## src/rtl/fp_sub_pkg.sv

```systemverilog
// Shared binary32 constants and field layout for the FP subtract leaf.
// Rounding mode is selected in fp_sub_op by FP_SUB_RNE_EN.
package fp_sub_pkg;

   localparam int EXP_W   = 8;
   localparam int FRAC_W  = 23;
   localparam int BIAS    = 127;
   localparam int EXP_MAX = 255;

   localparam logic [31:0] QNAN    = 32'h7FC0_0000;
   localparam logic [31:0] POS_INF = 32'h7F80_0000;

   typedef struct packed {
      logic              sign;
      logic [EXP_W-1:0]  exp;
      logic [FRAC_W-1:0] frac;
   } fp32_t;

endpackage

```

## src/rtl/fp_lzc.sv

```systemverilog
// 24-bit leading-zero counter; an all-zero input reports 24.
// Purely combinational, used for post-subtract normalization.
module fp_lzc (
   input  logic [23:0] val,
   output logic [4:0]  cnt
);

   always_comb begin
      cnt = 5'd24;
      for (int i = 0; i < 24; i++) begin
         if (val[i]) cnt = 5'(23 - i);
      end
   end

endmodule

```

## src/rtl/fp_sub_op.sv

```systemverilog
// Registered binary32 subtractor: out = para1 - para2, flush-to-zero.
// Define FP_SUB_RNE_EN for round-to-nearest-even; default truncates.
module fp_sub_op
   import fp_sub_pkg::*;
(
   input  logic        clk,
   input  logic        rst_n,
   input  logic [31:0] para1,
   input  logic [31:0] para2,
   output logic [31:0] out,
   output logic        under_overflow,
   output logic        zero
);

   localparam logic signed [9:0] E_TOP = 10'(EXP_MAX);

   fp32_t a_in, b_in, big, sml;
   logic a_nan, a_inf, b_nan, b_inf;
   logic [30:0] key_a, key_b;
   logic [23:0] sig_a, sig_b;
   logic [7:0] d;
   logic [26:0] a_ext, b_sh, diff, m;
   logic [53:0] wide;
   logic [27:0] sum;
   logic [4:0] lz;
   logic eff_sub, rnd_up, exact_zero;
   logic signed [9:0] e_n, e_f;
   logic [24:0] mr;
   logic [22:0] frac;
   logic [31:0] res;
   logic res_uo;

   assign a_in = para1;
   assign b_in = {~para2[31], para2[30:0]};

   assign a_nan = (&a_in.exp) & (|a_in.frac);
   assign a_inf = (&a_in.exp) & ~(|a_in.frac);
   assign b_nan = (&b_in.exp) & (|b_in.frac);
   assign b_inf = (&b_in.exp) & ~(|b_in.frac);

   // Denormals compare as zero so they can never win the swap
   assign key_a = (a_in.exp == '0) ? '0 : {a_in.exp, a_in.frac};
   assign key_b = (b_in.exp == '0) ? '0 : {b_in.exp, b_in.frac};

   assign {big, sml} = (key_b > key_a) ? {b_in, a_in} : {a_in, b_in};

   assign sig_a = (big.exp == '0) ? '0 : {1'b1, big.frac};
   assign sig_b = (sml.exp == '0) ? '0 : {1'b1, sml.frac};

   assign d     = big.exp - sml.exp;
   assign a_ext = {sig_a, 3'b000};
   assign wide  = {sig_b, 3'b000, 27'b0} >> d;
   assign b_sh  = (d >= 8'd26) ? {26'b0, |sig_b}
                               : {wide[53:28], |wide[27:0]};

   assign eff_sub = big.sign ^ sml.sign;
   assign sum     = {1'b0, a_ext} + {1'b0, b_sh};
   assign diff    = a_ext - b_sh;

   fp_lzc u_lzc (
      .val (diff[26:3]),
      .cnt (lz)
   );

   always_comb begin
      m   = sum[26:0];
      e_n = $signed({2'b00, big.exp});
      if (eff_sub) begin
         m   = diff << lz;
         e_n = $signed({2'b00, big.exp}) - $signed({5'b0, lz});
      end else if (sum[27]) begin
         m   = {sum[27:2], |sum[1:0]};
         e_n = $signed({2'b00, big.exp}) + 10'sd1;
      end
   end

   assign exact_zero = (m == '0);

`ifdef FP_SUB_RNE_EN
   assign rnd_up = m[2] & (m[1] | m[0] | m[3]);
`else
   assign rnd_up = 1'b0;
`endif

   assign mr   = {1'b0, m[26:3]} + {24'b0, rnd_up};
   assign e_f  = e_n + $signed({9'b0, mr[24]});
   assign frac = mr[24] ? mr[23:1] : mr[22:0];

   always_comb begin
      res    = '0;
      res_uo = 1'b0;
      if (a_nan | b_nan) begin
         res = QNAN;
      end else if (a_inf & b_inf) begin
         res = (a_in.sign != b_in.sign) ? QNAN
                                        : {a_in.sign, POS_INF[30:0]};
      end else if (a_inf) begin
         res = {a_in.sign, POS_INF[30:0]};
      end else if (b_inf) begin
         res = {b_in.sign, POS_INF[30:0]};
      end else if (exact_zero) begin
         // Only (-0) - (+0) keeps a negative zero
         res = {big.sign & sml.sign, 31'b0};
      end else if (e_f >= E_TOP) begin
         res    = {big.sign, POS_INF[30:0]};
         res_uo = 1'b1;
      end else if (e_f <= 10'sd0) begin
         res    = {big.sign, 31'b0};
         res_uo = 1'b1;
      end else begin
         res = {big.sign, e_f[7:0], frac};
      end
   end

   always_ff @(posedge clk or negedge rst_n) begin
      if (!rst_n) begin
         out            <= '0;
         under_overflow <= 1'b0;
         zero           <= 1'b0;
      end else begin
         out            <= res;
         under_overflow <= res_uo;
         zero           <= (res[30:0] == '0);
      end
   end

endmodule

```

## config.mk

```make
export PLATFORM = ihp-sg13g2
export DESIGN_NAME = fp_sub_op
export DESIGN_NICKNAME = d
export VERILOG_FILES = /design/src/rtl/fp_sub_pkg.sv /design/src/rtl/fp_lzc.sv /design/src/rtl/fp_sub_op.sv
export SDC_FILE = /design/constraint.sdc
export NUM_CORES = 1
export LEC_CHECK = 0
export BUFFER_PORTS_ARGS = -buffer_cell sg13g2_buf_1
export CAP_MARGIN = 10
export CORE_MARGIN = 22
export CORE_UTILIZATION = 40
export CTS_CLUSTER_DIAMETER = 40
export DETAILED_ROUTE_END_ITERATION = 8
export PLACE_DENSITY = 0.66
export SLEW_MARGIN = 20
export SYNTH_ARGS = -nofsm -noshare
export SYNTH_HDL_FRONTEND = slang
export SYNTH_HIERARCHICAL = 1
export SYNTH_SLANG_ARGS = --single-unit
```

## constraint.sdc

```tcl
create_clock -name clk -period 7.95 [get_ports clk]
set_input_delay 1.1925 -clock clk [delete_from_list [all_inputs] [get_ports clk]]
set_output_delay 1.1925 -clock clk [all_outputs]
set_load 0.02 [all_outputs]
```

**Yosys cells after proc, flatten, opt, wreduce, memory -nomap -nowiden**

Cells that the tools add are included.
W data, S select, Z words.

- Add/subtract/negate cells: 5
- Multipliers: 0
- Divide/modulo/power cells: 0
- Order comparisons: 4
- Equal/unequal tests: 1
- Shift-type cells: 2
- Muxes and demuxes: 49
- Bitwise logic cells: 11
- Reductions and logical operators: 13

Operators by type and width:

| cell | count |
|---|---|
| $mux W32 | 6 |
| $mux W31 | 4 |
| $mux W27 | 3 |
| $mux W5 | 16 |
| $mux W64 | 1 |
| $shr A54 B8 Y54 | 1 |
| $mux W24 | 2 |
| $reduce_or A23 Y1 | 2 |
| $logic_not A8 Y1 | 4 |
| $mux W4 | 8 |
| $gt A31 B31 Y1 | 1 |
| $logic_not A31 Y1 | 1 |
| $add A27 B27 Y28 | 1 |
| $reduce_or A28 Y1 | 1 |
| $logic_not A27 Y1 | 1 |
| $shl A27 B5 Y27 | 1 |
| $sub A27 B27 Y27 | 1 |
| $reduce_or A24 Y1 | 1 |
| $reduce_and A8 Y1 | 2 |
| $ge A10 B9 Y1 const B | 1 |
| $le A10 B1 Y1 const B | 1 |
| $mux W10 | 1 |
| $add A8 B1 Y9 const B | 1 |
| $mux W9 | 1 |
| 10 further kinds | 23 |

- Register bits after elaboration: 34
- Latch bits: 0
- Memory bits (writable): 0
- ROM bits: 0
- Bits of input ports: 66
- Memories: 0

**Depth between registers and ports, before layout**

Gate-level depths: netlist of run 1.

- Word-level depth: 45
- Depth in mapped cells: 64
- Depth with buffers taken out: 42

**Cells and area by module**

The synthesis of run 1 kept the hierarchy.

Modules (own cells, without submodules):

| module | instances | cells each | area an instance (µm²) | sequential area each (µm²) |
|---|---|---|---|---|
| fp_sub_op | 1 | 2306 | 24899.5 | 1665.6 |
| fp_lzc | 1 | 50 | 466.3 | 0.0 |

**Least setup slack after synthesis of run 1**

No wires, ideal clock.

- Path type: input to register
- From: input para1[23]
- To: register out[23]
- Arrival: 7353 ps
- Data required time: 7831 ps
- Slack: 478 ps
- Cell stages on the path: 50
- Cell sequence: buf_2 or4_1 buf_2 buf_4 o21ai_1 a22oi_1 a21o_1 a221oi_1 a21o_1 buf_4 mux2_1 buf_2 xnor2_1 buf_4 buf_8 buf_8 mux4_1 or4_1 [... 14 more ...] inv_1 nor2b_1 nor4_1 a21o_1 buf_1 buf_1 buf_1 buf_1 buf_1 mux4_1 nor2_1 a21oi_1 a221oi_1 nand4_1 nor4_2 nand2_2 buf_4 a21o_1

- Elaborated cells on any way between the ends: 64

RTL lines:

| item | line | text |
|---|---|---|
| from (decl) | fp_sub_op.sv:8 | `input logic [31:0] para1,` |
| $logic_not A8 Y1 | fp_sub_op.sv:42 | `assign key_a = (a_in.exp == '0) ? '0 : {a_in.exp, a_in.frac};` |
| $mux W31 | fp_sub_op.sv:42 |  |
| $gt A31 B31 Y1 | fp_sub_op.sv:45 | `assign {big, sml} = (key_b > key_a) ? {b_in, a_in} : {a_in, b_in};` |
| $mux W64 * | fp_sub_op.sv:45 |  |
| parallel branches: the longest is 5 deep, another holds $sub A8 B8 Y8 | - |  |
| $sub A27 B27 Y27 * | fp_sub_op.sv:58 | `assign diff = a_ext - b_sh;` |
| via diff[21] | fp_sub_op.sv:22 | `logic [26:0] a_ext, b_sh, diff, m;` |
| $mux W5 * (6 in a row) | fp_lzc.sv:11 | `if (val[i]) cnt = 5'(23 - i);` |
| via lz[0] | fp_sub_op.sv:25 | `logic [4:0] lz;` |
| [... 3 more ...] | - |  |
| $mux W31 | fp_sub_op.sv:107 | `end else if (e_f <= 10'sd0) begin` |
| $mux W31 | fp_sub_op.sv:104 | `end else if (e_f >= E_TOP) begin` |
| $mux W32 * | fp_sub_op.sv:101 | `end else if (exact_zero) begin` |
| $mux W32 * | fp_sub_op.sv:99 | `end else if (b_inf) begin` |
| $mux W32 * | fp_sub_op.sv:97 | `end else if (a_inf) begin` |
| $mux W32 * | fp_sub_op.sv:94 | `end else if (a_inf & b_inf) begin` |
| $mux W32 * | fp_sub_op.sv:92 | `if (a_nan \| b_nan) begin` |
| via res[23] | fp_sub_op.sv:30 | `logic [31:0] res;` |
| to (signal assigned) | fp_sub_op.sv:121 | `out <= res;` |
| to (decl) | fp_sub_op.sv:10 | `output logic [31:0] out,` |

Mark *: on every way through the listed nets, which the timed path passes.

**Worst setup path in the final report of run 1**

- From: input para1[30]
- To: register out[25]

- Elaborated cells on any way between the ends: 64

RTL lines:

| item | line |
|---|---|
| $logic_not A8 Y1 | fp_sub_op.sv:42 |
| $mux W31 | fp_sub_op.sv:42 |
| $gt A31 B31 Y1 | fp_sub_op.sv:45 |
| $mux W64 * | fp_sub_op.sv:45 |
| parallel branches: the longest is 5 deep, another holds $sub A8 B8 Y8 | - |
| $sub A27 B27 Y27 * | fp_sub_op.sv:58 |
| via diff[11] | fp_sub_op.sv:22 |
| $mux W5 * (16 in a row) | fp_lzc.sv:11 |
| via lz[0] | fp_sub_op.sv:25 |
| [... 3 more ...] | - |
| $mux W31 | fp_sub_op.sv:107 |
| $mux W31 | fp_sub_op.sv:104 |
| $mux W32 * | fp_sub_op.sv:101 |
| $mux W32 * | fp_sub_op.sv:99 |
| $mux W32 * | fp_sub_op.sv:97 |
| $mux W32 * | fp_sub_op.sv:94 |
| $mux W32 * | fp_sub_op.sv:92 |
| via res[25] | fp_sub_op.sv:30 |

Marked as above.

==> flow_summary.toml, run 1 <==
[run]
max_cap_viol_count = 0

[setup_path]
crit_type = "primary input to register"
crit_buf_inv = 26
max_stage_delay_ns = 0.28
end_kind = "register"
cp_max_fo = 8
slowest_stage = "or4_1"
crit_top_cell = "buf_1"
cp-start-kind = "primary input"
critPathTopFamily = "buffers and inverters"
critPathRequiredTime_ns = 8.00
crit_arrival_ns = 7.94

[timing]
fin_crit_ns = 7.89
drv_fanout = 0
worst_slew_pin_slew_ns = 0.573
hold_viol = 0
layout_setup_ws_ns = 0.0585
fmaxAchievable_mhz = 127
setup_viol = 0
max_slew_margin_pct = 77.1
slew_violations = 0
period_share_pct = 99.3

[die]
die_y_um = 296
initial_core_util_pct = 40.4
die_width_um = 296
die-area_mm2 = 0.0875
tapCellCount = 0
core_area_mm2 = 0.0627
ios = 100
placementRows = 66

[placement]
gp_congestion = 0.615
post-place-ws_ns = -0.249
portBuffers = 99
dp_hpwl_um = 71500

[route]
ant_nets = 0
firstDrtPassIters = 5
wl_per_cell_um = 30.5
vias_per_cell = 7.24
drt_iter0_markers = 2029
routed_wl_um = 85000
vias = 20200
drc = 0

[final_layout]
final_nets = 2849
n_fill_cell = 4079
num_antenna_cells = 0
drive_gt1_share_pct = 8.04
areaGrowthSynthToFinish_pct = 13.7

[power_and_ir_drop]
p_sw_uw = 902
leakage_nw = 2220
ir_drop_mv = 1.44
power_mw = 1.83
seq_power_share_pct = 16.1
power.density_mw_per_mm2 = 63.5
intPower_uw = 928
clkPwrFrac_pct = 7.4
combPwrFrac_pct = 76.4
p_sw_share_pct = 49.2

[clocking]
cts_made_buffers = 9
clock-root-buffer = "buf_8"
clkSinkCount = 34
cts.clk_slew.worst_paths_ns = 0.03
cts_hold_buffers = 0
cts_buffer_depth = 2
htree_num_levels = 3
cts_tree = "built"

[synth]
synthFlopType = "dfrbpq_1"
synthDistinctLibCells = 37
avgSynthCellArea_um2 = 10.8
ys_warn_count = 4
syn_inst = 2356
ys_ff_latch = 34
synth-seq-area-share_pct = 6.57
syn_area_mm2 = 0.0254
synth_nets = 2422

[global_route]
grt_pass1_wl_um = 123000
grt_max_degree = 9
gr-total-overflow = 0
first_global_vias = 18000
track_usage_pct = 11.7
antenna_found_initial = 0

[worst_hold_path]
min_path_type = "primary input to async pin"

[status]
status = "finished clean"
[cell families (layout without fill, tap and decap cells)]
group,Yosys count,count (layout),synth area share (%)
multiplexers,113,113,10.4
AO/OA/AOI/OAI,632,632,26.1
buffers and inverters,431,862,14.8
flip-flops,34,34,6.57
AND/OR/NAND/NOR,1066,1066,37.5
XOR/XNOR,80,80,4.58
[power groups by stage]
stage | sequential [mW] | clock (mW) | combinational, mW
after floorplan | 0.326 | 0 | 0.862
after global placement | 0.298 | 0 | 1.27
after detailed placement | 0.298 | 0 | 1.29
after CTS | 0.296 | 0.136 | 1.30
after global routing | 0.299 | 0.143 | 1.50
final | 0.296 | 0.136 | 1.40
[worst paths after layout]
check | endpoint | depth (start not counted) | slack [ns] | start
max | out[25] | 56 | 0.06 | para1[30]
min | out[21] | 1 | 1.30 | rst_n
max in group asynchronous | out[30] | 3 | 6.10 | rst_n
min in group clk | out[31] | 4 | 1.42 | para1[31]
[flip-flops by register name, indices dropped and copies added (netlist names)]
register        flops
zero                1
under_overflow      1
out                32
[Yosys cell counts, types with 74 or more instances]
library cell / instances / share of area (%)
nand3_1: 113 / 4.0
and2_1: 94 / 3.4
buf_1: 221 / 6.3
buf_2: 74 / 2.6
mux2_1: 83 / 5.9
a21oi_1: 151 / 5.4
nand2_1: 239 / 6.8
a22oi_1: 82 / 3.5
a221oi_1: 82 / 4.7
o21ai_1: 241 / 8.6
nor2_1: 216 / 6.2
inv_1: 77 / 1.7
[layout make-up]
class,instances,area (um2),share of cell area [%]
Multi-Input combinational cell,1891,20200,70.2
Inverter,77,425,1.47
Timing Repair Buffer,770,6270,21.7
Clock inverter,6,32.7,0.113
Clock buffer,9,212,0.736
Sequential cell,34,1670,5.77
[layer usage]
metal	routed length, um	part of all wire [%]	track usage, %	vias up
Metal3	37100	44	18.7	1652
Metal4	11900	14	2.31	62
Metal1	-	-	-	9206
Metal5	684	0.81	0.225	-
Metal2	35300	42	26.7	9249
[timing repair]
item	4_1_cts	5_1_grt
resized for setup	2	111
setup endpoints to repair	9	34
pin swaps	0	96
setup buffers	0	128
cloned	0	0
endpoints found under the hold margin	0	0
[stage by stage]
step	std cells	cell area (um2)	TNS, ns	hold WS (ns)	utilization, %
2_1_floorplan	2356	25400	0	1.29	-
3_3_place_gp	2645	27100	-1.17	1.45	43.3
3_5_place_dp	2645	27100	-5.09	1.45	43.3
4_1_cts	2660	27400	0	1.30	43.7
5_1_grt	2787	28800	-5.33	1.32	46.0
6_report	2787	28800	0	1.30	46.0
[cell usage in the layout, fill, tap and decap left out, drive strengths merged]
master  instances
buf           779
nand2         242
o21ai         241
nor2          219
a21oi         158
nand3         113
and2           94
mux2           83
inv            83
a221oi         82
a22oi          82
nor3           75
a21o           69
nand4          64
xnor2          60
nand2b         53
nor4           49
or2            39
dfrbpq         34
nor2b          33
mux4           30
and3           29
xor2           20
and4           20
or3            16
or4            11
nand3b          9
Power figures use the tool's default switching activity.
==> run 2, diff against run 1 <==
- PLACE_DENSITY: 0.66 -> 0.53
- clock period: 7.95 -> 8.4 ns (I/O delays scaled with it)
==> run 2 against run 1 <==
Combinational power decreased by 14%. Cell area decreased by 8.8%. Die area unchanged. Core utilization decreased by 4.1 points. Setup slack improved by 0.30 ns. Critical path depth decreased by 9. Count of clock-buffer cells in the layout unchanged. Sequential share of layout area increased by 0.56 points. First-iteration DRC count decreased by 8.5%. Flip-flop and latch count unchanged.
==> flow_summary.toml, run 2 (same netlist as run 1, synthesis figures left out) <==
[setup_path]
crit_top_cell = "buf_2"
critPathTopFamily = "simple AND/OR/NAND/NOR gates"
cp_max_fo = 8
max_stage_delay_ns = 0.28
crit_type = "primary input to register"
crit_arrival_ns = 8.10
end_kind = "register"
critPathRequiredTime_ns = 8.45
cp-start-kind = "primary input"
crit_buf_inv = 13
slowest_stage = "and4_2"

[global_route]
grt_pass1_wl_um = 121000
use_metal3_pct = 18.4
grt_util_metal4_pct = 0.790
gr-usage-metal2_pct = 28.9
track_usage_pct = 11.7
gr-total-overflow = 0
busiest_layer = "Metal2"
antenna_found_initial = 0
grt_max_degree = 9
first_global_vias = 17000

[final_layout]
mostFrequentLayoutCells = "buf_1 (419), o21ai_1 (241), nand2_1 (237)"
n_fill_cell = 4305
drive_gt1_share_pct = 5.97
layout_commonest_cell = "buf_1"
largest_registers = "out x32, under_overflow x1, zero x1"
areaGrowthSynthToFinish_pct = 3.66
num_antenna_cells = 0
largest_register = "out"
largest_reg_flops = 32
final_nets = 2574
final_util_pct = 41.9
multiInputGateArea_mm2 = 0.0201
register_area_mm2 = 0.00167

[placement]
post-place-ws_ns = -0.351
dp_hpwl_um = 71300
portBuffers = 99
gp_congestion = 0.556

[route]
wl_metal3_um = 36100
drc = 0
wl_metal2_um = 38300
wl_metal4_um = 8490
firstDrtPassIters = 7
wl_per_cell_um = 33.1
vias = 18600
drt_iter0_markers = 1857
vias_per_cell = 7.40
routed_wl_um = 83100
ant_nets = 0

[clocking]
clock-root-buffer = "buf_8"
cts_hold_buffers = 0
cts_made_buffers = 9
cts_buffer_depth = 2
cts_tree = "built"
htree_num_levels = 3
clkSinkCount = 34
cts.clk_slew.worst_paths_ns = 0.03

[die]
die_width_um = 296
placementRows = 66
ios = 100
tapCellCount = 0
initial_core_util_pct = 40.4
die_y_um = 296
die-area_mm2 = 0.0875
core_area_mm2 = 0.0627

[timing]
setup_viol = 0
fin_crit_ns = 8.04
hold_viol = 0
period_share_pct = 95.8
layout_setup_ws_ns = 0.356
drv_fanout = 0
fmaxAchievable_mhz = 124
slew_violations = 0
worst_slew_pin_slew_ns = 0.547
max_slew_margin_pct = 78.2

[power_and_ir_drop]
intPower_uw = 802
ir_drop_mv = 1.30
combPwrFrac_pct = 74.7
p_sw_share_pct = 50.3
leakage_nw = 2330
seq_power_share_pct = 17.3
p_sw_uw = 814
power.density_mw_per_mm2 = 61.5
power_mw = 1.62
clkPwrFrac_pct = 7.9

[status]
status = "finished clean"

[worst_hold_path]
min_path_type = "primary input to async pin"

[run]
max_cap_viol_count = 0
run 2: power groups by stage:
stage / sequential (mW) / combinational [mW] / clock, mW
after global placement: 0.282 / 1.15 / 0
final: 0.280 / 1.21 / 0.128
after global routing: 0.283 / 1.30 / 0.135
after detailed placement: 0.283 / 1.15 / 0
after floorplan: 0.308 / 0.816 / 0
after CTS: 0.281 / 1.15 / 0.128
run 2: worst max path at each step:
stage,from,end,slack [ns],cells past startpoint
4_1_cts,para1[26],out[29],0.04,47
6_report,para1[28],out[23],0.36,47
3_3_place_gp,para2[29],out[30],-0.34,45
2_1_floorplan,para1[23],out[23],0.86,50
5_1_grt,para1[26],out[29],-0.06,52
3_5_place_dp,para2[29],out[23],-0.35,45
run 2: through the flow:
step	area, um2	setup TNS (ns)	std cells	hold slack [ns]
2_1_floorplan	25400	0	2356	1.36
4_1_cts	25600	0	2450	1.37
6_report	26300	0	2512	1.39
3_5_place_dp	25300	-7.69	2433	1.52
3_3_place_gp	25300	-5.97	2432	1.52
5_1_grt	26300	-0.436	2512	1.36
run 2: area by class of cell:
class                      instances  share of cell area [%]
multi-input combinational       1891                    76.5
timing repair buffer             495                    14.6
sequential                        34                    6.33
inverter                          77                    1.61
clock buffer                       9                   0.807
clock inverter                     6                   0.124
run 2: timing repair:
item | 4_1_cts | 5_1_grt
pin swaps | 0 | 57
setup buffers | 2 | 62
setup endpoints to repair | 25 | 34
gates resized for setup | 0 | 75
run 2: per-layer routing:
metal	part of all wire (%)	vias up
Metal1	-	8646
Metal2	46	8737
Metal3	43	1186
Metal4	10	30
Metal5	0.27	-
